This run uses the ASAP7 PDK with modified .lib files. The gates' delay, capacitance and power values were changed, so the results differ from those of the original ASAP7. The other PDK files (.lef, .gds, wire RC) are unchanged.

==> src/rtl/mem_bus_arbiter_32_pkg.sv <==
// Shared definitions for the two-port memory bus arbiter.
package mem_arb_pkg;

  localparam logic [1:0] ST_IDLE   = 2'd0;
  localparam logic [1:0] ST_ACCESS = 2'd1;
  localparam logic [1:0] ST_RESP   = 2'd2;

  typedef enum logic [1:0] {
    S_IDLE   = ST_IDLE,
    S_ACCESS = ST_ACCESS,
    S_RESP   = ST_RESP
  } state_t;

  // Default watchdog limit and the counter width that can hold it.
  localparam int TIMEOUT_DEFAULT = 64;
  localparam int CNT_W_DEFAULT   = 8;

endpackage

==> src/rtl/mem_bus_arbiter_32_if.sv <==
// Bus bundle between the two requesters, the arbiter and the memory decoder.
// The slave modport is the arbiter's view; master is the surrounding system.
interface mem_bus_arbiter_32_if;

  logic        req0, req1;
  logic        we0, we1;
  logic [31:0] addr0, addr1;
  logic [31:0] wdata0, wdata1;
  logic [31:0] rdata0, rdata1;
  logic        ack0, ack1;
  logic        err0, err1;
  logic [31:0] mem_addr;
  logic [31:0] mem_wdata;
  logic [31:0] mem_rdata;
  logic        mem_read, mem_write;
  logic        mem_ready;
  logic        grant_id;
  logic        busy;

  modport slave (
    input  req0, req1, we0, we1, addr0, addr1, wdata0, wdata1, mem_rdata, mem_ready,
    output rdata0, rdata1, ack0, ack1, err0, err1, mem_addr, mem_wdata,
           mem_read, mem_write, grant_id, busy
  );

  modport master (
    output req0, req1, we0, we1, addr0, addr1, wdata0, wdata1, mem_rdata, mem_ready,
    input  rdata0, rdata1, ack0, ack1, err0, err1, mem_addr, mem_wdata,
           mem_read, mem_write, grant_id, busy
  );

endinterface

==> src/rtl/mem_bus_arbiter_32_rr_arbiter_2.sv <==
// Two-way round-robin winner select: a lone requester wins outright,
// under contention the port that was not served last wins.
module rr_arbiter_2 (
  input  logic req0,
  input  logic req1,
  input  logic last_grant,
  output logic any_req,
  output logic winner
);

  // Pure combinational pick; the caller decides when to use it.
  always_comb begin
    any_req = req0 | req1;
    winner  = 1'b0;
    if (req0 && req1) winner = ~last_grant;
    else if (req1)    winner = 1'b1;
  end

endmodule

==> src/rtl/mem_bus_arbiter_32.sv <==
// Shares one 32-bit memory port between the CPU (port 0) and DMA (port 1).
// One transaction at a time: IDLE -> ACCESS -> RESP, with a watchdog that
// aborts an access whose mem_ready never arrives.
module mem_bus_arbiter_32
  import mem_arb_pkg::*;
#(
  parameter int TIMEOUT = TIMEOUT_DEFAULT,
  parameter int CNT_W   = CNT_W_DEFAULT
) (
  input logic                 clk,
  input logic                 rst_n,
  mem_bus_arbiter_32_if.slave bus
);

  state_t      state, state_next;
  logic        any_req, winner;
  logic        grant, last_grant;
  logic        we_l, err_l;
  logic [CNT_W-1:0] cnt;
  logic [31:0] addr_l, wdata_l;
  logic [31:0] rdata0_r, rdata1_r;
  logic        timeout_hit;

  rr_arbiter_2 u_rr (
    .req0       (bus.req0),
    .req1       (bus.req1),
    .last_grant (last_grant),
    .any_req    (any_req),
    .winner     (winner)
  );

  assign timeout_hit = (cnt == CNT_W'(TIMEOUT - 1));

  // State register; reset drops straight back to IDLE so strobes fall at once.
  always_ff @(posedge clk or negedge rst_n) begin
    if (!rst_n) state <= S_IDLE;
    else        state <= state_next;
  end

  // Next-state: a ready response beats a watchdog expiry in the same cycle.
  always_comb begin
    state_next = state;
    case (state)
      S_IDLE:   if (any_req) state_next = S_ACCESS;
      S_ACCESS: if (bus.mem_ready || timeout_hit) state_next = S_RESP;
      S_RESP:   state_next = S_IDLE;
      default:  state_next = S_IDLE;
    endcase
  end

  // Datapath: latch the winner's request at grant, count wait states,
  // capture read data or zero it on abort, remember who was served.
  always_ff @(posedge clk or negedge rst_n) begin
    if (!rst_n) begin
      grant      <= 1'b0;
      last_grant <= 1'b1;
      we_l       <= 1'b0;
      err_l      <= 1'b0;
      cnt        <= '0;
      addr_l     <= '0;
      wdata_l    <= '0;
      rdata0_r   <= '0;
      rdata1_r   <= '0;
    end else begin
      case (state)
        S_IDLE: begin
          if (any_req) begin
            grant   <= winner;
            addr_l  <= winner ? bus.addr1  : bus.addr0;
            wdata_l <= winner ? bus.wdata1 : bus.wdata0;
            we_l    <= winner ? bus.we1    : bus.we0;
            cnt     <= '0;
            err_l   <= 1'b0;
          end
        end
        S_ACCESS: begin
          if (cnt != '1) cnt <= cnt + 1'b1;
          if (bus.mem_ready) begin
            if (!we_l) begin
              if (grant) rdata1_r <= bus.mem_rdata;
              else       rdata0_r <= bus.mem_rdata;
            end
            last_grant <= grant;
            err_l      <= 1'b0;
          end else if (timeout_hit) begin
            if (grant) rdata1_r <= '0;
            else       rdata0_r <= '0;
            last_grant <= grant;
            err_l      <= 1'b1;
          end
        end
        default: ;
      endcase
    end
  end

  // Strobes and handshakes decode directly from the state register.
  always_comb begin
    bus.mem_read  = (state == S_ACCESS) && !we_l;
    bus.mem_write = (state == S_ACCESS) &&  we_l;
    bus.busy      = (state != S_IDLE);
    bus.ack0      = (state == S_RESP) && !grant;
    bus.ack1      = (state == S_RESP) &&  grant;
    bus.err0      = (state == S_RESP) && !grant && err_l;
    bus.err1      = (state == S_RESP) &&  grant && err_l;
    bus.grant_id  = grant;
    bus.mem_addr  = addr_l;
    bus.mem_wdata = wdata_l;
    bus.rdata0    = rdata0_r;
    bus.rdata1    = rdata1_r;
  end

endmodule
==> src/flat_wrapper.sv <==
// flat-port wrapper written by rule: the top's interface ports become plain ports
module mem_bus_arbiter_32_flat import mem_arb_pkg::*;
#(
  parameter int TIMEOUT = TIMEOUT_DEFAULT,
  parameter int CNT_W   = CNT_W_DEFAULT
)
  (clk, rst_n, bus_req0, bus_req1, bus_we0, bus_we1, bus_addr0, bus_addr1, bus_wdata0, bus_wdata1, bus_mem_rdata, bus_mem_ready, bus_rdata0, bus_rdata1, bus_ack0, bus_ack1, bus_err0, bus_err1, bus_mem_addr, bus_mem_wdata, bus_mem_read, bus_mem_write, bus_grant_id, bus_busy);
  mem_bus_arbiter_32_if bus_i ();
  input logic clk;
  input logic rst_n;
  input wire logic [$bits(bus_i.req0)-1:0] bus_req0;
  input wire logic [$bits(bus_i.req1)-1:0] bus_req1;
  input wire logic [$bits(bus_i.we0)-1:0] bus_we0;
  input wire logic [$bits(bus_i.we1)-1:0] bus_we1;
  input wire logic [$bits(bus_i.addr0)-1:0] bus_addr0;
  input wire logic [$bits(bus_i.addr1)-1:0] bus_addr1;
  input wire logic [$bits(bus_i.wdata0)-1:0] bus_wdata0;
  input wire logic [$bits(bus_i.wdata1)-1:0] bus_wdata1;
  input wire logic [$bits(bus_i.mem_rdata)-1:0] bus_mem_rdata;
  input wire logic [$bits(bus_i.mem_ready)-1:0] bus_mem_ready;
  output wire logic [$bits(bus_i.rdata0)-1:0] bus_rdata0;
  output wire logic [$bits(bus_i.rdata1)-1:0] bus_rdata1;
  output wire logic [$bits(bus_i.ack0)-1:0] bus_ack0;
  output wire logic [$bits(bus_i.ack1)-1:0] bus_ack1;
  output wire logic [$bits(bus_i.err0)-1:0] bus_err0;
  output wire logic [$bits(bus_i.err1)-1:0] bus_err1;
  output wire logic [$bits(bus_i.mem_addr)-1:0] bus_mem_addr;
  output wire logic [$bits(bus_i.mem_wdata)-1:0] bus_mem_wdata;
  output wire logic [$bits(bus_i.mem_read)-1:0] bus_mem_read;
  output wire logic [$bits(bus_i.mem_write)-1:0] bus_mem_write;
  output wire logic [$bits(bus_i.grant_id)-1:0] bus_grant_id;
  output wire logic [$bits(bus_i.busy)-1:0] bus_busy;
  assign bus_i.req0 = bus_req0;
  assign bus_i.req1 = bus_req1;
  assign bus_i.we0 = bus_we0;
  assign bus_i.we1 = bus_we1;
  assign bus_i.addr0 = bus_addr0;
  assign bus_i.addr1 = bus_addr1;
  assign bus_i.wdata0 = bus_wdata0;
  assign bus_i.wdata1 = bus_wdata1;
  assign bus_i.mem_rdata = bus_mem_rdata;
  assign bus_i.mem_ready = bus_mem_ready;
  assign bus_rdata0 = bus_i.rdata0;
  assign bus_rdata1 = bus_i.rdata1;
  assign bus_ack0 = bus_i.ack0;
  assign bus_ack1 = bus_i.ack1;
  assign bus_err0 = bus_i.err0;
  assign bus_err1 = bus_i.err1;
  assign bus_mem_addr = bus_i.mem_addr;
  assign bus_mem_wdata = bus_i.mem_wdata;
  assign bus_mem_read = bus_i.mem_read;
  assign bus_mem_write = bus_i.mem_write;
  assign bus_grant_id = bus_i.grant_id;
  assign bus_busy = bus_i.busy;
  mem_bus_arbiter_32 #(.TIMEOUT(TIMEOUT), .CNT_W(CNT_W)) u_core (.clk(clk), .rst_n(rst_n), .bus(bus_i));
endmodule
==> config.mk <==
export PLATFORM = asap7
export DESIGN_NAME = mem_bus_arbiter_32_flat
export DESIGN_NICKNAME = d
export VERILOG_FILES = /design/src/rtl/mem_bus_arbiter_32_pkg.sv /design/src/rtl/mem_bus_arbiter_32_if.sv /design/src/rtl/mem_bus_arbiter_32_rr_arbiter_2.sv /design/src/rtl/mem_bus_arbiter_32.sv /design/src/flat_wrapper.sv
export SDC_FILE = /design/constraint.sdc
export NUM_CORES = 1
export LEC_CHECK = 0
export ABC_AREA = 1
export BC_NLDM_LIB_FILES = /design/modified/asap7sc7p5t_AO_RVT_FF_nldm_211120.lib /design/modified/asap7sc7p5t_INVBUF_RVT_FF_nldm_220122.lib /design/modified/asap7sc7p5t_OA_RVT_FF_nldm_211120.lib /design/modified/asap7sc7p5t_SIMPLE_RVT_FF_nldm_211120.lib /design/modified/asap7sc7p5t_SEQ_RVT_FF_nldm_220123.lib
export BUFFER_PORTS_ARGS = -buffer_cell BUFx2_ASAP7_75t_R
export CAP_MARGIN = 10
export CORE_MARGIN = 1.2
export CORE_UTILIZATION = 53
export CORNER = BC
export CTS_CLUSTER_SIZE = 25
export DETAILED_ROUTE_END_ITERATION = 6
export HOLD_SLACK_MARGIN = 5.0
export PLACE_DENSITY = 0.88
export SYNTH_ARGS = -nofsm -noshare
export SYNTH_HDL_FRONTEND = slang
export SYNTH_SLANG_ARGS = --single-unit
==> constraint.sdc <==
# times in ps, capacitances in fF
create_clock -name clk -period 410 [get_ports clk]
set_clock_uncertainty 15 [all_clocks]
set_input_delay 61.5 -clock clk [delete_from_list [all_inputs] [get_ports clk]]
set_output_delay 61.5 -clock clk [all_outputs]
set_load 1 [all_outputs]
==> asap7_excerpts/config.mk <==
# Some lines of asap7/config.mk
# A value set with ?= is a default, which the design's own settings replace.
export DONT_USE_CELLS          = *x1p*_ASAP7* *xp*_ASAP7*
export DONT_USE_CELLS          += SDF* ICG*
export MIN_ROUTING_LAYER       ?= M2
export MIN_CLK_ROUTING_LAYER   ?= M4
export MAX_ROUTING_LAYER       ?= M7
==> asap7_excerpts/tech.lef <==
# Some lines of asap7/lef/asap7_tech_1x_201209.lef
LAYER M2
  TYPE ROUTING ;
  DIRECTION HORIZONTAL ;
  WIDTH 0.018 ;
  PITCH 0.045 0.036 ;
END M2
LAYER M3
  TYPE ROUTING ;
  DIRECTION VERTICAL ;
  PITCH 0.036 ;
  WIDTH 0.018 ;
END M3
LAYER M4
  TYPE ROUTING ;
  DIRECTION HORIZONTAL ;
  PITCH 0.048 ;
  WIDTH 0.024 ;
END M4
LAYER M5
  TYPE ROUTING ;
  DIRECTION VERTICAL ;
  PITCH 0.048 ;
  WIDTH 0.024 ;
END M5
LAYER M6
  TYPE ROUTING ;
  DIRECTION HORIZONTAL ;
  PITCH 0.064 ;
  WIDTH 0.032 ;
END M6
LAYER M7
  TYPE ROUTING ;
  DIRECTION VERTICAL ;
  PITCH 0.064 ;
  WIDTH 0.032 ;
  TYPE ROUTING ;
  DIRECTION VERTICAL ;
END M7
# Some lines of asap7/lef/asap7sc7p5t_28_R_1x_220121a.lef
SITE asap7sc7p5t
  CLASS CORE ;
  SIZE 0.054 BY 0.270 ;
END asap7sc7p5t
==> asap7_excerpts/setRC.tcl <==
# Some lines of asap7/setRC.tcl
# Resistance in kohm and capacitance in fF, per um of wire. Final timing uses extracted values instead.
set_layer_rc -layer M2 -resistance 4.62311E-02 -capacitance 1.84542E-01
set_layer_rc -layer M3 -resistance 3.63251E-02 -capacitance 1.53955E-01
set_layer_rc -layer M4 -resistance 2.03083E-02 -capacitance 1.89434E-01
set_layer_rc -layer M5 -resistance 1.93005E-02 -capacitance 1.71593E-01
set_layer_rc -layer M6 -resistance 1.18619E-02 -capacitance 1.76146E-01
set_layer_rc -layer M7 -resistance 1.25311E-02 -capacitance 1.47030E-01
set_wire_rc -signal -resistance 3.23151E-02 -capacitance 1.73323E-01
set_wire_rc -clock -resistance 5.13971E-02 -capacitance 1.44549E-01
==> asap7_excerpts/modified/cells.lib <==
/* modified .lib (not the original values) */
/* An excerpt, not the whole library; the values are the modified ones that the flow read. It holds,
   for a selection of cell families, the type with the most total area after synthesis of the first
   run. Some cells of the worst setup path after layout of the first run are included. Some of that
   path's arcs have their delay table, with only the index points near the path's slews and loads.
   The other tables are samples, cut to their first index points. All files have the units and
   conditions of the first. Other cells, attributes and tables are omitted. */
/* /design/modified/asap7sc7p5t_AO_RVT_FF_nldm_211120.lib (modified) */
library (asap7sc7p5t_AO_RVT_FF_nldm_211120) {
  delay_model : table_lookup;
  capacitive_load_unit (1,ff);
  leakage_power_unit : "1pW";
  time_unit : "1ps";
  voltage_unit : "1V";
  input_threshold_pct_fall : 50;
  input_threshold_pct_rise : 50;
  nom_voltage : 0.77;
  output_threshold_pct_fall : 50;
  output_threshold_pct_rise : 50;
  slew_lower_threshold_pct_fall : 10;
  slew_lower_threshold_pct_rise : 10;
  slew_upper_threshold_pct_fall : 90;
  slew_upper_threshold_pct_rise : 90;
  lu_table_template (delay_template_7x7_x1) {
    variable_1 : input_net_transition;
    variable_2 : total_output_net_capacitance;
  }
  cell (AO21x1_ASAP7_75t_R) {
    area : 0.08748;
    leakage_power () {
      value : 80.3748;
    }
    pin (Y) {
      direction : output;
      function : "(A1 * A2) + (B)";
      timing () {
        related_pin : "A1";
        timing_sense : positive_unate;
        timing_type : combinational;
        cell_rise (delay_template_7x7_x1) {
          index_1 ("5, 10");
          index_2 ("0.72, 1.44, 2.88");
          values ( \
            "25.1032, 29.7342, 38.0291", \
            "26.8907, 31.5292, 39.813" \
          );
        }
      }
    }
    pin (A1) {
      direction : input;
      capacitance : 0.514607;
    }
    pin (A2) {
      direction : input;
      capacitance : 0.526364;
    }
    pin (B) {
      direction : input;
      capacitance : 0.526604;
    }
  }
}
/* /design/modified/asap7sc7p5t_INVBUF_RVT_FF_nldm_220122.lib (modified) */
library (asap7sc7p5t_INVBUF_RVT_FF_nldm_211120) {
  lu_table_template (delay_template_7x7_x1) {
    variable_1 : input_net_transition;
    variable_2 : total_output_net_capacitance;
  }
  cell (BUFx2_ASAP7_75t_R) {
    area : 0.0729;
    leakage_power () {
      value : 86.9786;
    }
    pin (Y) {
      direction : output;
      function : "A";
    }
    pin (A) {
      direction : input;
      capacitance : 0.530879;
    }
  }
  cell (BUFx3_ASAP7_75t_R) {
    area : 0.08748;
    pin (Y) {
      direction : output;
      function : "A";
      timing () {
        related_pin : "A";
        timing_sense : positive_unate;
        timing_type : combinational;
        cell_rise (delay_template_7x7_x1) {
          index_1 ("40, 80");
          index_2 ("11.52, 23.04, 46.08, 92.16");
          values ( \
            "32.3586, 43.6246, 66.0823, 110.844", \
            "37.6703, 49.0039, 71.4668, 116.384" \
          );
        }
      }
    }
    pin (A) {
      direction : input;
      capacitance : 0.638032;
    }
  }
  cell (INVx1_ASAP7_75t_R) {
    area : 0.04374;
    leakage_power () {
      value : 25.4406;
    }
    pin (Y) {
      direction : output;
      function : "!A";
      timing () {
        related_pin : "A";
        timing_sense : negative_unate;
        timing_type : combinational;
        cell_rise (delay_template_7x7_x1) {
          index_1 ("5, 10");
          index_2 ("0.72, 1.44");
          values ( \
            "6.12619, 8.45559", \
            "7.86955, 10.4392" \
          );
        }
      }
    }
    pin (A) {
      direction : input;
      capacitance : 0.683716;
    }
  }
}
/* /design/modified/asap7sc7p5t_OA_RVT_FF_nldm_211120.lib (modified) */
library (asap7sc7p5t_OA_RVT_FF_nldm_211120) {
  lu_table_template (delay_template_7x7_x1) {
    variable_1 : input_net_transition;
    variable_2 : total_output_net_capacitance;
  }
  power_lut_template (power_template_7x7_x1) {
    variable_1 : input_transition_time;
    variable_2 : total_output_net_capacitance;
  }
  cell (OAI21x1_ASAP7_75t_R) {
    area : 0.11664;
    pin (Y) {
      direction : output;
      function : "(!A1 * !A2) + (!B)";
      timing () {
        related_pin : "A2";
        timing_sense : negative_unate;
        timing_type : combinational;
        cell_rise (delay_template_7x7_x1) {
          index_1 ("10, 20, 40");
          index_2 ("0.72, 1.44");
          values ( \
            "13.8992, 16.9084", \
            "16.7832, 20.2205", \
            "20.966, 25.1634" \
          );
        }
      }
    }
    pin (A1) {
      direction : input;
      capacitance : 0.855055;
    }
    pin (A2) {
      direction : input;
      capacitance : 0.744455;
    }
    pin (B) {
      direction : input;
      capacitance : 0.951434;
    }
  }
  cell (OAI22x1_ASAP7_75t_R) {
    area : 0.1458;
    leakage_power () {
      value : 80.4523;
    }
    pin (Y) {
      direction : output;
      function : "(!A1 * !A2) + (!B1 * !B2)";
      internal_power () {
        related_pin : "B2";
        when : "(!A1 * A2 * !B1)";
        rise_power (power_template_7x7_x1) {
          index_1 ("5, 10, 20");
          index_2 ("0.72, 1.44");
          values ( \
            "0.463765, 0.464996", \
            "0.455818, 0.456198", \
            "0.454383, 0.455305" \
          );
        }
      }
    }
    pin (A1) {
      direction : input;
      capacitance : 0.826372;
    }
    pin (A2) {
      direction : input;
      capacitance : 0.921281;
    }
    pin (B1) {
      direction : input;
      capacitance : 0.762029;
    }
    pin (B2) {
      direction : input;
      capacitance : 0.861989;
    }
  }
}
/* /design/modified/asap7sc7p5t_SIMPLE_RVT_FF_nldm_211120.lib (modified) */
library (asap7sc7p5t_SIMPLE_RVT_FF_nldm_250407) {
  lu_table_template (delay_template_7x7) {
    variable_1 : input_net_transition;
    variable_2 : total_output_net_capacitance;
  }
  power_lut_template (power_template_7x7) {
    variable_1 : input_transition_time;
    variable_2 : total_output_net_capacitance;
  }
  cell (AND2x2_ASAP7_75t_R) {
    area : 0.08748;
    cell_leakage_power : 89.5617;
    leakage_power () {
      value : 89.5617;
    }
    pin (Y) {
      direction : output;
      function : "(A * B)";
      timing () {
        related_pin : "A";
        timing_sense : positive_unate;
        timing_type : combinational;
        cell_rise (delay_template_7x7) {
          index_1 ("5, 10");
          index_2 ("1.44, 2.88, 5.76");
          values ( \
            "22.2829, 26.0984, 32.6802", \
            "23.7702, 27.5821, 34.1552" \
          );
        }
      }
    }
    pin (A) {
      direction : input;
      capacitance : 0.452422;
    }
    pin (B) {
      direction : input;
      capacitance : 0.461609;
    }
  }
  cell (NAND2x1_ASAP7_75t_R) {
    area : 0.08748;
    cell_leakage_power : 73.753;
    leakage_power () {
      value : 73.753;
    }
    pin (Y) {
      direction : output;
      function : "(!A) + (!B)";
    }
    pin (A) {
      direction : input;
      capacitance : 1.03582;
    }
    pin (B) {
      direction : input;
      capacitance : 1.03733;
    }
  }
  cell (NAND2x2_ASAP7_75t_R) {
    area : 0.1458;
    pin (Y) {
      direction : output;
      function : "(!A) + (!B)";
      timing () {
        related_pin : "A";
        timing_sense : negative_unate;
        timing_type : combinational;
        cell_rise (delay_template_7x7) {
          index_1 ("10, 20, 40");
          index_2 ("1.44, 2.88, 5.76");
          values ( \
            "11.4988, 13.9956, 18.8435", \
            "15.037, 18.0255, 23.0833", \
            "20.1442, 23.9877, 30.5831" \
          );
        }
      }
    }
    pin (A) {
      direction : input;
      capacitance : 2.01513;
    }
    pin (B) {
      direction : input;
      capacitance : 2.13289;
    }
  }
  cell (NOR3x1_ASAP7_75t_R) {
    area : 0.16038;
    cell_leakage_power : 41.2137;
    leakage_power () {
      value : 41.2137;
    }
    pin (Y) {
      direction : output;
      function : "(!A * !B * !C)";
      timing () {
        related_pin : "A";
        timing_sense : negative_unate;
        timing_type : combinational;
        cell_fall (delay_template_7x7) {
          index_1 ("40, 80, 160");
          index_2 ("1.44, 2.88");
          values ( \
            "19.1427, 25.6078", \
            "24.6297, 32.9671", \
            "32.4137, 43.3378" \
          );
        }
      }
      internal_power () {
        related_pin : "C";
        rise_power (power_template_7x7) {
          index_1 ("5, 10, 20");
          index_2 ("0.72, 1.44, 2.88");
          values ( \
            "1.25897, 1.26299, 1.26488", \
            "1.24941, 1.25427, 1.25932", \
            "1.24208, 1.24565, 1.24962" \
          );
        }
      }
    }
    pin (A) {
      direction : input;
      capacitance : 1.04772;
    }
    pin (B) {
      direction : input;
      capacitance : 1.01944;
    }
    pin (C) {
      direction : input;
      capacitance : 0.990756;
    }
  }
  cell (OR2x2_ASAP7_75t_R) {
    area : 0.08748;
    cell_leakage_power : 128.159;
    leakage_power () {
      value : 128.159;
    }
    pin (Y) {
      direction : output;
      function : "(A) + (B)";
      timing () {
        related_pin : "A";
        timing_sense : positive_unate;
        timing_type : combinational;
        cell_rise (delay_template_7x7) {
          index_1 ("5, 10");
          index_2 ("1.44, 2.88, 5.76");
          values ( \
            "29.1387, 33.9436, 42.4138", \
            "32.3226, 37.1149, 45.6009" \
          );
        }
      }
    }
    pin (A) {
      direction : input;
      capacitance : 0.413366;
    }
    pin (B) {
      direction : input;
      capacitance : 0.41187;
    }
  }
  cell (TIEHIx1_ASAP7_75t_R) {
    area : 0.04374;
    cell_leakage_power : 0.553501;
    leakage_power () {
      value : 0.553501;
    }
    pin (H) {
      direction : output;
      function : "1";
    }
  }
  cell (XOR2x2_ASAP7_75t_R) {
    area : 0.16038;
    cell_leakage_power : 118.29;
    leakage_power () {
      value : 118.29;
    }
    pin (Y) {
      direction : output;
      function : "(A * !B) + (!A * B)";
      timing () {
        related_pin : "A";
        timing_sense : non_unate;
        timing_type : combinational;
        cell_rise (delay_template_7x7) {
          index_1 ("5, 10, 20");
          index_2 ("1.44, 2.88, 5.76");
          values ( \
            "25.818, 28.7075, 33.6262", \
            "27.458, 30.3521, 35.2698", \
            "30.3102, 33.2067, 38.1275" \
          );
        }
      }
    }
    pin (A) {
      direction : input;
      capacitance : 0.776744;
    }
    pin (B) {
      direction : input;
      capacitance : 0.843757;
    }
  }
}
/* /design/modified/asap7sc7p5t_SEQ_RVT_FF_nldm_220123.lib (modified) */
library (asap7sc7p5t_SEQ_RVT_FF_nldm_220123) {
  lu_table_template (delay_template_7x7) {
    variable_1 : input_net_transition;
    variable_2 : total_output_net_capacitance;
  }
  power_lut_template (passive_power_template_7x1) {
    variable_1 : input_transition_time;
  }
  cell (DFFASRHQNx1_ASAP7_75t_R) {
    area : 0.37908;
    leakage_power () {
      value : 192.578;
    }
    pin (QN) {
      direction : output;
      function : "IQN";
      timing () {
        related_pin : "CLK";
        timing_sense : non_unate;
        timing_type : rising_edge;
        cell_rise (delay_template_7x7) {
          index_1 ("10, 20");
          index_2 ("2.88, 5.76, 11.52");
          values ( \
            "93.2751, 112.143, 144.318", \
            "98.5551, 117.429, 149.592" \
          );
        }
      }
    }
    pin (CLK) {
      direction : input;
      capacitance : 0.39749;
      internal_power () {
        when : "(!D * !RESETN * !SETN * !QN)";
        rise_power (passive_power_template_7x1) {
          index_1 ("5, 10");
          values ( \
            "0.277635, 0.273618" \
          );
        }
      }
    }
    pin (D) {
      direction : input;
      capacitance : 0.492509;
    }
    pin (RESETN) {
      direction : input;
      capacitance : 0.634298;
    }
    pin (SETN) {
      direction : input;
      capacitance : 0.919923;
    }
    ff (IQN,IQNN) {
      clear : "!SETN";
      clocked_on : "CLK";
      next_state : "!D";
      preset : "!RESETN";
    }
  }
}
# results with the modified .lib
### Use of the excerpt's cells after synthesis of the first run

Instances and area:

| cell type | number | total area (µm²) |
|---|---|---|
| DFFASRHQNx1 | 142 | 53.829 |
| NOR3x1 | 66 | 10.585 |
| OAI22x1 | 65 | 9.477 |
| INVx1 | 207 | 9.054 |
| OAI21x1 | 77 | 8.981 |
| AND2x2 | 100 | 8.748 |
| BUFx2 | 41 | 2.989 |
| NAND2x1 | 9 | 0.787 |
| XOR2x2 | 4 | 0.642 |
| AO21x1 | 3 | 0.262 |
| BUFx3 | 2 | 0.175 |
| NAND2x2 | 1 | 0.146 |
| OR2x2 | 1 | 0.087 |
| TIEHIx1 | 1 | 0.044 |
| types not in the excerpt (10) | 172 | 19.041 |
| all cells | 891 | 124.849 |

### Worst setup path after layout of the first run, arc by arc

Loads are pin plus wire capacitance. Wire resistance can move a delay away from a plain table lookup.

| start of the path | value |
|---|---|
| kind | reg-to-reg |
| clock arrival at the launching flip-flop | 64.7 ps |

Arc by arc:

| cell type | pins | transitions | input wire delay (ps) | input slew (ps) | fanout | load capacitance (fF) | cell delay (ps) |
|---|---|---|---|---|---|---|---|
| DFFASRHQNx1 | CLK->QN | rise->rise | 0.0 | 11.7 | 4 | 4.45 | 104.3 |
| NOR2x2 | A->Y | rise->fall | 0.3 | 73.4 | 4 | 4.60 | 29.8 |
| NAND2x2 | A->Y | fall->rise | 0.6 | 35.5 | 5 | 5.24 | 27.6 |
| NOR2x2 | A->Y | rise->fall | 0.5 | 32.7 | 4 | 4.19 | 21.1 |
| OAI21x1 | A2->Y | fall->rise | 0.2 | 24.4 | 2 | 1.39 | 21.0 |
| BUFx3 | A->Y | rise->rise | 0.1 | 43.5 | 37 | 43.66 | 59.9 |
| NOR3x1 | A->Y | rise->fall | 10.6 | 112.1 | 1 | 1.81 | 30.1 |
| NOR2x2 | A->Y | fall->rise | 0.2 | 36.3 | 1 | 0.53 | 11.5 |

| at the end point | value |
|---|---|
| arrival | 382.5 ps |
| data required time | 434.0 ps |
| slack | 51.4 ps |

# results with the modified .lib
==> results.md, run 1 <==
* HPWL after detailed placement at 2128 um
* Wire length per cell after detailed routing at 1.950 um
* Maximum buffer depth of the clock tree at 2
* Path class of the lowest-slack min-delay path: in -> reg
* Setup slack on the worst flop-to-flop path at 51 ps
* Most common cell after layout, fill and taps aside: BUFx2
* Fin crit period at 358.6 ps
* Routed Wire Length at 3137 um
* Die Height at 17.75 um
* Share of final-layout standard cells stronger than drive strength 1 at 45.69%
* Relative contribution of the clock network to total power at 19.8%
* Leak at 75.83 nW
* Max cap viols at 0
* Die footprint at 315.0 sq um
* Cells after synthesis at 891
* Post-synthesis cell area at 124.8 sq um
* Startpoint kind of the worst setup timing path: register
* Standard-cell rows at 56
* Final Net Count at 1651
* Worst IR drop on VDD at 8.880 mV
* Worst endpoint data arrival time at 383 ps
* Global-route wire length before repair at 4965 um
* Number of DRC markers after the initial detailed-route iteration at 206
* Total net switching power at 1.143 mW
* Fraction of the yosys area taken by sequential cells at 43.12%
* Largest delay contributor family on the critical path: simple AND/OR/NAND/NOR gates
* Die W at 17.75 um
* All-layer global routing usage at 12.08%
* Number of sinks driven by the clock tree at 142
* Top-Level Pins at 303
* Crit-path slowest cell: DFFASRHQNx1
* DRT antenna net count at 0
* End of the worst hold path: u_core.bus.mem_addr[5]
* TritonCTS Buffers at 17
* Final RePlAce weighted congestion at 0.5689
* Finished layout cell area at 171.1 sq um
* Post-DP Area at 152.9 sq um
* Worst hold stages at 4
* Bufs and invs on worst path at 1
* FF-to-FF path depth at 7
* Period utilization at 87.45%
* Initial cell density of the core at 54.03%
* Internal Power at 2.152 mW
* Layout-stage area growth over the synthesis result at 37.01%
* Power density cells at 19260 nW/um^2
* GRT Residual Overflow at 0
* Most used cells in the layout excluding fill and tap cells: 477 x BUFx2, 207 x INVx1, 142 x DFFASRHQNx1, 142 x TIEHIx1, 100 x AND2x2
* Cell-by-cell trace of the critical path: NOR2x2, NAND2x2, NOR2x2, OAI21x1, BUFx3, NOR3x1, NOR2x2
* Average via count per standard cell at 6.206
* Worst R2R End: u_core.bus.rdata0[26]
* Hold Violations, Final at 0
* Root Buffer Master: BUFx4
* Longest individual stage delay on the worst path at 104 ps
* Core ar. at 231.1 sq um
* Remaining design rule violation count at 0
* Vias after detailed routing at 9986
* Kind of end point of the critical path: register
* Avg Cell Area, Syn at 0.1401 sq um
* Maximum clock frequency at 2.789 GHz
* Number of global-route vias before repair at 9847
* Seq cells post-synth at 142
* Critical Setup Path Class: reg -> reg
* Tightest Pin Transition at 160.9 ps
* Clock transition time at the flip-flop clock pins of the worst setup and hold paths at 12 ps
* Unrepaired setup endpoints after global routing: false
* Ys flop type: DFFASRHQNx1
* Yosys cell types at 24
* Part of the total power dissipated in sequential elements at 27.0%
* Hold wc startpoint: bus_addr1[5]
* Register area at 53.83 sq um
* Filler cell count in the final layout at 979
* FFs w/ async S/R, synth at 100.0%
* Setup repair bufs after CTS at 0
* Outcome: complete, no violations
* Yosys warns at 1
* Logic gate share of total power at 53.2%
* Pin count of the biggest net entering global routing at 80
* Total Negative Setup Slacks at 0 ps
* Area of the multi-input gates at 57.21 sq um
* Number of port buffers at 302
* Endpoint required time on the critical path at 434 ps
* Crit-path max FO at 37
* H-tree depth reported by CTS at 4
* Clock tree from TritonCTS: done
* Wire length on M3 at 1620 um
* Slew headroom at 49.73%
* Clock insertion delay at the later pin of the skew report at 65 ps
* Cell repeated most along the worst path: NOR2x2
* # diodes at 0
* Final Max Tran Viols at 0
* Setup violation total in the final timing report at 0
* Sw frac at 34.69%
* TritonRoute pass-1 iters at 4
* Crit Reg-Reg Startpoint: u_core.cnt[0]
* Length of routed M4 wiring at 351 um
* Routed M2 length at 895 um
cell type report:
cell class              count  area share, %
inverters                 208          5.327
repair buffers            488          21.04
well taps                 112          1.909
tie cells                 142          3.631
multi-input cells         485          33.45
clock buffers              25          2.872
clock inverters             7         0.2983
flip-flops and latches    142          31.47
registers in the layout (all words and copies together), names as in the netlist, 2 cells and up:
name,flops
u_core.cnt,8
u_core.bus.rdata1,32
u_core.bus.mem_wdata,32
u_core.bus.rdata0,32
u_core.bus.mem_addr,32
u_core.state,2
routing by layer:
metal / GRT usage (%) / vias to the layer above / part of all wire, %
M1: - / 3746 / -
M6: 0 / 0 / 0
M4: 4.022 / 229 / 11
M3: 25.78 / 784 / 52
M5: 6.555 / 0 / 8.6
M7: 0 / - / 0
M2: 22.81 / 5227 / 29
cells in the mapped netlist (2+ instances only):
| cell type | instances | area (sq um) |
|---|---|---|
| NOR3x2 | 2 | 0.5832 |
| NOR2x2 | 51 | 7.436 |
| AO21x1 | 3 | 0.2624 |
| DFFASRHQNx1 | 142 | 53.83 |
| OAI22x1 | 65 | 9.477 |
| BUFx4f | 6 | 0.6998 |
| BUFx2 | 41 | 2.989 |
| BUFx6f | 6 | 0.8748 |
| INVx1 | 207 | 9.054 |
| BUFx3 | 2 | 0.1750 |
| XOR2x2 | 4 | 0.6415 |
| AND3x1 | 3 | 0.2624 |
| AND2x2 | 100 | 8.748 |
| OAI21x1 | 77 | 8.981 |
| NOR2x1 | 100 | 8.748 |
| NAND2x1 | 9 | 0.7873 |
| NOR3x1 | 66 | 10.59 |
per-stage QoR:
stage | total power [mW] | setup slack, ps | hold WS, ps | instances | util [%]
2_1_floorplan | 1.894 | 100.8 | -3.794 | 1032 | -
3_3_place_gp | 2.367 | 65.12 | 28.85 | 1403 | 66.19
3_5_place_dp | 2.390 | 59.41 | 29.55 | 1403 | 66.19
4_1_cts | 3.271 | 52.43 | 5.250 | 1608 | 74.00
5_1_grt | 3.412 | 40.60 | 5.138 | 1609 | 74.03
6_report | 3.295 | 51.45 | 8.040 | 1609 | 74.03
worst reg2reg max path, stage delays in order, from the launching register on:
cell	delay (ps)
DFFASRHQNx1	104
NOR2x2	30
NAND2x2	28
NOR2x2	22
OAI21x1	21
BUFx3	60
NOR3x1	41
NOR2x2	12
power groups by stage:
| stage | sequential (mW) | combinational, mW | clock (mW) |
|---|---|---|---|
| floorplan | 0.872 | 1.02 | 0 |
| global placement | 0.890 | 1.48 | 0 |
| detailed placement | 0.891 | 1.50 | 0 |
| CTS | 0.885 | 1.73 | 0.654 |
| global route | 0.901 | 1.84 | 0.672 |
| finish | 0.889 | 1.75 | 0.652 |
kinds of logic (layout without fill, tap and decap cells):
| kind of cell | Yosys count | in the layout | synth area share (%) |
|---|---|---|---|
| and+or+nand+nor | 334 | 334 | 30.07 |
| DFF | 142 | 142 | 43.12 |
| AOI/OAI and AO/OA | 147 | 147 | 15.17 |
| other | 1 | 142 | 0.03503 |
| buffers and inverters | 263 | 728 | 11.09 |
| xor gates and xnor gates | 4 | 4 | 0.5138 |
how the worst max path moves through the flow:
| stage | from | to | slack, ps | depth (start not counted) |
|---|---|---|---|---|
| floorplan | u_core.cnt[0] | u_core.bus.rdata1[2] | 101 | 8 |
| global route | u_core.state[1] | bus_mem_write | 41 | 5 |
| global placement | u_core.cnt[0] | u_core.bus.rdata0[22] | 65 | 7 |
| finish | u_core.cnt[0] | u_core.bus.rdata0[26] | 51 | 7 |
| detailed placement | u_core.cnt[0] | u_core.bus.rdata1[22] | 59 | 7 |
| CTS | u_core.state[1] | bus_mem_write | 52 | 5 |
repair_timing:
item,in CTS,in global routing
hold endpoints to repair,207,1
resized for setup,0,0
hold buffers,173,1
Note: power is estimated with default switching activity, not from simulation.
==> run 2, diff against run 1 <==
--- a/config.mk
+++ b/config.mk
@@ -15,7 +15,7 @@
 export CTS_CLUSTER_SIZE = 25
 export DETAILED_ROUTE_END_ITERATION = 6
 export HOLD_SLACK_MARGIN = 5.0
-export PLACE_DENSITY = 0.88
+export PLACE_DENSITY = 0.82
 export SYNTH_ARGS = -nofsm -noshare
 export SYNTH_HDL_FRONTEND = slang
 export SYNTH_SLANG_ARGS = --single-unit
# results with the modified .lib
==> run 2 against run 1 <==
Compared with the run above:
- combinational power barely moved
- sequential cell count did not move
- wire length fell by 1.9%
- utilization rose by 0.46 points
- critical path type unchanged
- critical endpoint is now u_core.bus.rdata0[6]
- largest cell class unchanged
==> results.md, run 2 (synthesized netlist as in run 1, its figures left out) <==
* Outcome: complete, no violations
* Pre-CTS worst setup slack at 61.04 ps
* Final Max Tran Viols at 0
* Critical Setup Path Class: reg -> reg
* Tightest Pin Transition at 199.2 ps
* Number of port buffers at 302
* Sw frac at 34.89%
* Die W at 17.75 um
* Remaining design rule violation count at 0
* Core ar. at 231.1 sq um
* Die Height at 17.75 um
* Finished layout cell area at 172.1 sq um
* GRT Residual Overflow at 0
* Global-route wire length before repair at 4896 um
* Average via count per standard cell at 6.051
* Internal Power at 2.121 mW
* Clock tree from TritonCTS: done
* Filler cell count in the final layout at 1011
* Number of sinks driven by the clock tree at 142
* Crit-path max FO at 66
* Logic gate share of total power at 53.6%
* Die footprint at 315.0 sq um
* H-tree depth reported by CTS at 4
* Worst endpoint data arrival time at 397 ps
* Final core area utilization at 74.49%
* Post-DP Area at 153.5 sq um
* Routed Wire Length at 3077 um
* Vias after detailed routing at 9821
* All-layer global routing usage at 11.95%
* Top-Level Pins at 303
* Total Negative Setup Slacks at 0 ps
* Slew headroom at 37.76%
* Worst IR drop on VDD at 7.481 mV
* Unrepaired setup endpoints after global routing: false
* Fin crit period at 373.6 ps
* Final Net Count at 1666
* Post-layout power at 3.258 mW
* Power density cells at 18930 nW/um^2
* Post-Route Hold Slack at 8.291 ps
* TritonRoute pass-1 iters at 4
* Pin count of the biggest net entering global routing at 67
* DRT antenna net count at 0
* TritonCTS Buffers at 17
* Clock insertion delay at the later pin of the skew report at 66 ps
* Hold Violations, Final at 0
* Setup ws final at 36.41 ps
* Wire length per cell after detailed routing at 1.896 um
* Part of the total power dissipated in sequential elements at 27.2%
* Endpoint required time on the critical path at 433 ps
* Startpoint kind of the worst setup timing path: register
* Standard-cell rows at 56
* Number of DRC markers after the initial detailed-route iteration at 149
* Total net switching power at 1.137 mW
* Setup violation total in the final timing report at 0
* Period utilization at 91.12%
* Layout-stage area growth over the synthesis result at 37.86%
* Initial cell density of the core at 54.03%
* Placed cells at 1407
* Maximum buffer depth of the clock tree at 2
* Path class of the lowest-slack min-delay path: in -> reg
* # diodes at 0
* Number of global-route vias before repair at 9764
* Leak at 76.48 nW
* Post-layout instance count excluding filler cells at 1623
* Max cap viols at 0
* Most common cell after layout, fill and taps aside: BUFx2
* Most used cells in the layout excluding fill and tap cells: 487 x BUFx2, 207 x INVx1, 142 x DFFASRHQNx1, 142 x TIEHIx1, 100 x AND2x2
* Kind of end point of the critical path: register
* Root Buffer Master: BUFx4
* Relative contribution of the clock network to total power at 19.2%
* Share of final-layout standard cells stronger than drive strength 1 at 46.19%
* Maximum clock frequency at 2.677 GHz
* Final RePlAce weighted congestion at 0.5593
* HPWL after detailed placement at 2138 um
* Clock transition time at the flip-flop clock pins of the worst setup and hold paths at 12 ps
run 2: critical path: stages, from the launching register on:
cell and delay [ps]:
DFFASRHQNx1 105, NOR2x2 29, NAND2x2 28, NOR2x2 21, OAI21x1 21, BUFx6f 37
NOR3x1 35, NOR2x2 12
run 2: cell type report:
| type | instances | area, sq um | area share, % |
|---|---|---|---|
| Tie cell | 142 | 6.211 | 3.609 |
| Clock inverter | 9 | 0.6124 | 0.3558 |
| Inverter | 208 | 9.113 | 5.294 |
| Tap cell | 112 | 3.266 | 1.897 |
| Timing Repair Buffer | 503 | 37.32 | 21.69 |
| Sequential cell | 142 | 53.83 | 31.27 |
| Clock buffer | 22 | 4.549 | 2.643 |
| Multi-Input combinational cell | 485 | 57.21 | 33.24 |
run 2: final timing paths:
kind                          startpoint  cells past startpoint                     end  slack (ps)
min in group asynchronous          rst_n                      5       u_core.last_grant          18
hold reg to reg            u_core.cnt[6]                      1           u_core.cnt[6]          59
setup reg to reg           u_core.cnt[0]                      7    u_core.bus.rdata0[6]          36
max in group asynchronous          rst_n                      5  u_core.bus.mem_addr[6]         283
hold / removal              bus_addr0[4]                      4  u_core.bus.mem_addr[4]           8
setup / recovery           u_core.cnt[0]                      7    u_core.bus.rdata0[6]          36
run 2: repair_timing:
action                                 CTS  global route
endpoints found under the hold margin  124             2
resized for setup                        0             0
hold buffers                           183             2
setup buffers                            0             0
run 2: per-layer routing:
metal | vias up | wire length [um] | global-route usage [%]
M7 | - | 0 | 0
M2 | 5128 | 927 | 23.03
M1 | 3775 | - | -
M3 | 695 | 1581 | 25.26
M5 | 0 | 241 | 6.011
M6 | 0 | 0 | 0
M4 | 223 | 327 | 4.229
run 2: power by group through the flow:
stage	Sequential, mW	Combinational, mW	Clock (mW)
6_report	0.887	1.75	0.625
5_1_grt	0.899	1.84	0.644
4_1_cts	0.884	1.74	0.628
3_5_place_dp	0.890	1.50	0
3_3_place_gp	0.889	1.48	0
2_1_floorplan	0.872	1.02	0
==> run 3, diff against run 2 <==
--- a/config.mk
+++ b/config.mk
@@ -10,12 +10,12 @@
 export BUFFER_PORTS_ARGS = -buffer_cell BUFx2_ASAP7_75t_R
 export CAP_MARGIN = 10
 export CORE_MARGIN = 1.2
-export CORE_UTILIZATION = 53
+export CORE_UTILIZATION = 55
 export CORNER = BC
 export CTS_CLUSTER_SIZE = 25
 export DETAILED_ROUTE_END_ITERATION = 6
 export HOLD_SLACK_MARGIN = 5.0
-export PLACE_DENSITY = 0.82
+export PLACE_DENSITY = 0.95
 export SYNTH_ARGS = -nofsm -noshare
 export SYNTH_HDL_FRONTEND = slang
 export SYNTH_SLANG_ARGS = --single-unit
==> constraint.sdc (replaced) <==
# times in ps, capacitances in fF
create_clock -name clk -period 486 [get_ports clk]
set_clock_uncertainty 15 [all_clocks]
set_input_delay 72.9 -clock clk [delete_from_list [all_inputs] [get_ports clk]]
set_output_delay 72.9 -clock clk [all_outputs]
set_load 1 [all_outputs]
# results with the modified .lib
==> run 3 against run 2 <==
Compared with the run above:
- wire length grew 0.62%
- critical path depth shrank 2
- utilization shrank 1.2 points
- cell area shrank 5.1%
- global-route usage grew 0.33 points
- clock power shrank 10%
- power shrank 20%
- worst hold slack gained 0.073 ps
- die area shrank 3.2%
- non-clock buffer count shrank 122
- critical path type is now reg -> out
- critical endpoint is now bus_mem_write
==> results.md, run 3 (synthesized netlist as in run 1, its figures left out) <==
* Path class of the lowest-slack min-delay path: in -> reg
* Standard-cell rows at 55
* # diodes at 0
* All-layer global routing usage at 12.28%
* Post-layout power at 2.606 mW
* Root Buffer Master: BUFx4
* H-tree depth reported by CTS at 4
* Number of DRC markers after the initial detailed-route iteration at 177
* Hold Violations, Final at 0
* Startpoint kind of the worst setup timing path: register
* Die W at 17.47 um
* Die Height at 17.47 um
* Cts hold-fix bufs at 67
* Leak at 71.36 nW
* Power density cells at 15950 nW/um^2
* DRT antenna net count at 0
* GRT Residual Overflow at 0
* Top-Level Pins at 303
* Max cap viols at 0
* Worst IR drop on VDD at 5.677 mV
* Most common cell after layout, fill and taps aside: BUFx2
* Worst endpoint data arrival time at 333 ps
* Global-route wire length before repair at 4744 um
* Maximum clock frequency at 2.376 GHz
* Remaining design rule violation count at 0
* Clock transition time at the flip-flop clock pins of the worst setup and hold paths at 12 ps
* Vias after detailed routing at 9655
* Kind of end point of the critical path: primary output
* Routed Wire Length at 3096 um
* Post-DP Area at 152.9 sq um
* Critical Setup Path Class: reg -> out
* Die footprint at 305.1 sq um
* Period utilization at 86.61%
* Outcome: complete, no violations
* Clock insertion delay at the later pin of the skew report at 66 ps
* Maximum buffer depth of the clock tree at 2
* Layout-stage area growth over the synthesis result at 30.85%
* Final Max Tran Viols at 0
* Final RePlAce weighted congestion at 0.5623
* TritonRoute pass-1 iters at 4
* Average via count per standard cell at 6.437
* Initial cell density of the core at 56.00%
* Pin count of the biggest net entering global routing at 102
* Total Negative Setup Slacks at 0 ps
* Finished layout cell area at 163.4 sq um
* Crit-path max FO at 12
* Filler cell count in the final layout at 919
* Final Net Count at 1544
* Endpoint required time on the critical path at 398 ps
* Slew headroom at 53.89%
* TritonCTS Buffers at 17
* Share of final-layout standard cells stronger than drive strength 1 at 41.51%
* Tightest Pin Transition at 147.5 ps
* Setup repair bufs after CTS at 0
* Number of global-route vias before repair at 9450
* Final core area utilization at 73.28%
* Unrepaired setup endpoints after global routing: false
* Core ar. at 222.9 sq um
* Most used cells in the layout excluding fill and tap cells: 371 x BUFx2, 207 x INVx1, 142 x DFFASRHQNx1, 142 x TIEHIx1, 100 x AND2x2
* Setup violation total in the final timing report at 0
* Clock tree from TritonCTS: done
* HPWL after detailed placement at 2213 um
* Number of port buffers at 302
* Wire length per cell after detailed routing at 2.064 um
* Number of gates resized after cts at 0
* Fin crit period at 420.9 ps
* Number of sinks driven by the clock tree at 142
[run 3: cell types whose count changed in the layout (fill, tap and decap cells not counted), moves of 2 or more]
cell | previous run | this run
INVx5 | 1 | 3
BUFx6f | 8 | 5
INVx2 | 7 | 3
BUFx2 | 487 | 371
BUFx3 | 10 | 7
INVx3 | 1 | 3
[run 3: power by group]
| part | switching, mW | internal (mW) |
|---|---|---|
| Sequential | 0.116 | 0.635 |
| Clock | 0.171 | 0.389 |
| Combinational | 0.661 | 0.635 |
| Total | 0.948 | 1.66 |
[run 3: final timing paths]
check | start | to | slack (ps) | cells after the start
setup / recovery | u_core.state[1] | bus_mem_write | 65 | 5
hold / removal | bus_wdata0[6] | u_core.bus.mem_wdata[6] | 8 | 3
setup reg to reg | u_core.state[1] | u_core.bus.rdata1[1] | 90 | 6
hold reg to reg | u_core.cnt[6] | u_core.cnt[6] | 55 | 1
max in group asynchronous | rst_n | u_core.bus.mem_wdata[27] | 364 | 5
min in group asynchronous | rst_n | u_core.last_grant | 10 | 4
[run 3: metrics by stage]
step / setup WS (ps) / std cells / hold WS (ps)
floorplan: 176.8 / 1032 / 7.606
global placement: 112.4 / 1400 / 49.69
detailed placement: 101.8 / 1400 / 49.65
CTS: 62.60 / 1499 / 5.668
global route: 47.91 / 1500 / 5.312
finish: 65.07 / 1500 / 8.363
[run 3: worst max-delay path, cell delays in order, from the launching register on]
cell and delay, ps:
DFFASRHQNx1 87, INVx1 27, NOR2x1 54, INVx1 59
NOR2x1 17, BUFx2 21
[run 3: area by class of cell]
type	instances	area (sq um)	area share [%]
multi-input cells	485	57.21	35.02
inverters	208	9.113	5.578
repair buffers	381	28.24	17.29
clock buffers	23	4.797	2.936
tie cells	142	6.211	3.802
clock inverters	9	0.7582	0.4641
well taps	110	3.208	1.963
flip-flops and latches	142	53.83	32.95
[run 3: per-layer routing]
layer / routed length, um / track usage, %
M7: 0 / 0
M6: 0 / 0
M5: 281 / 6.747
M4: 346 / 3.993
M3: 1609 / 26.31
M2: 858 / 23.15
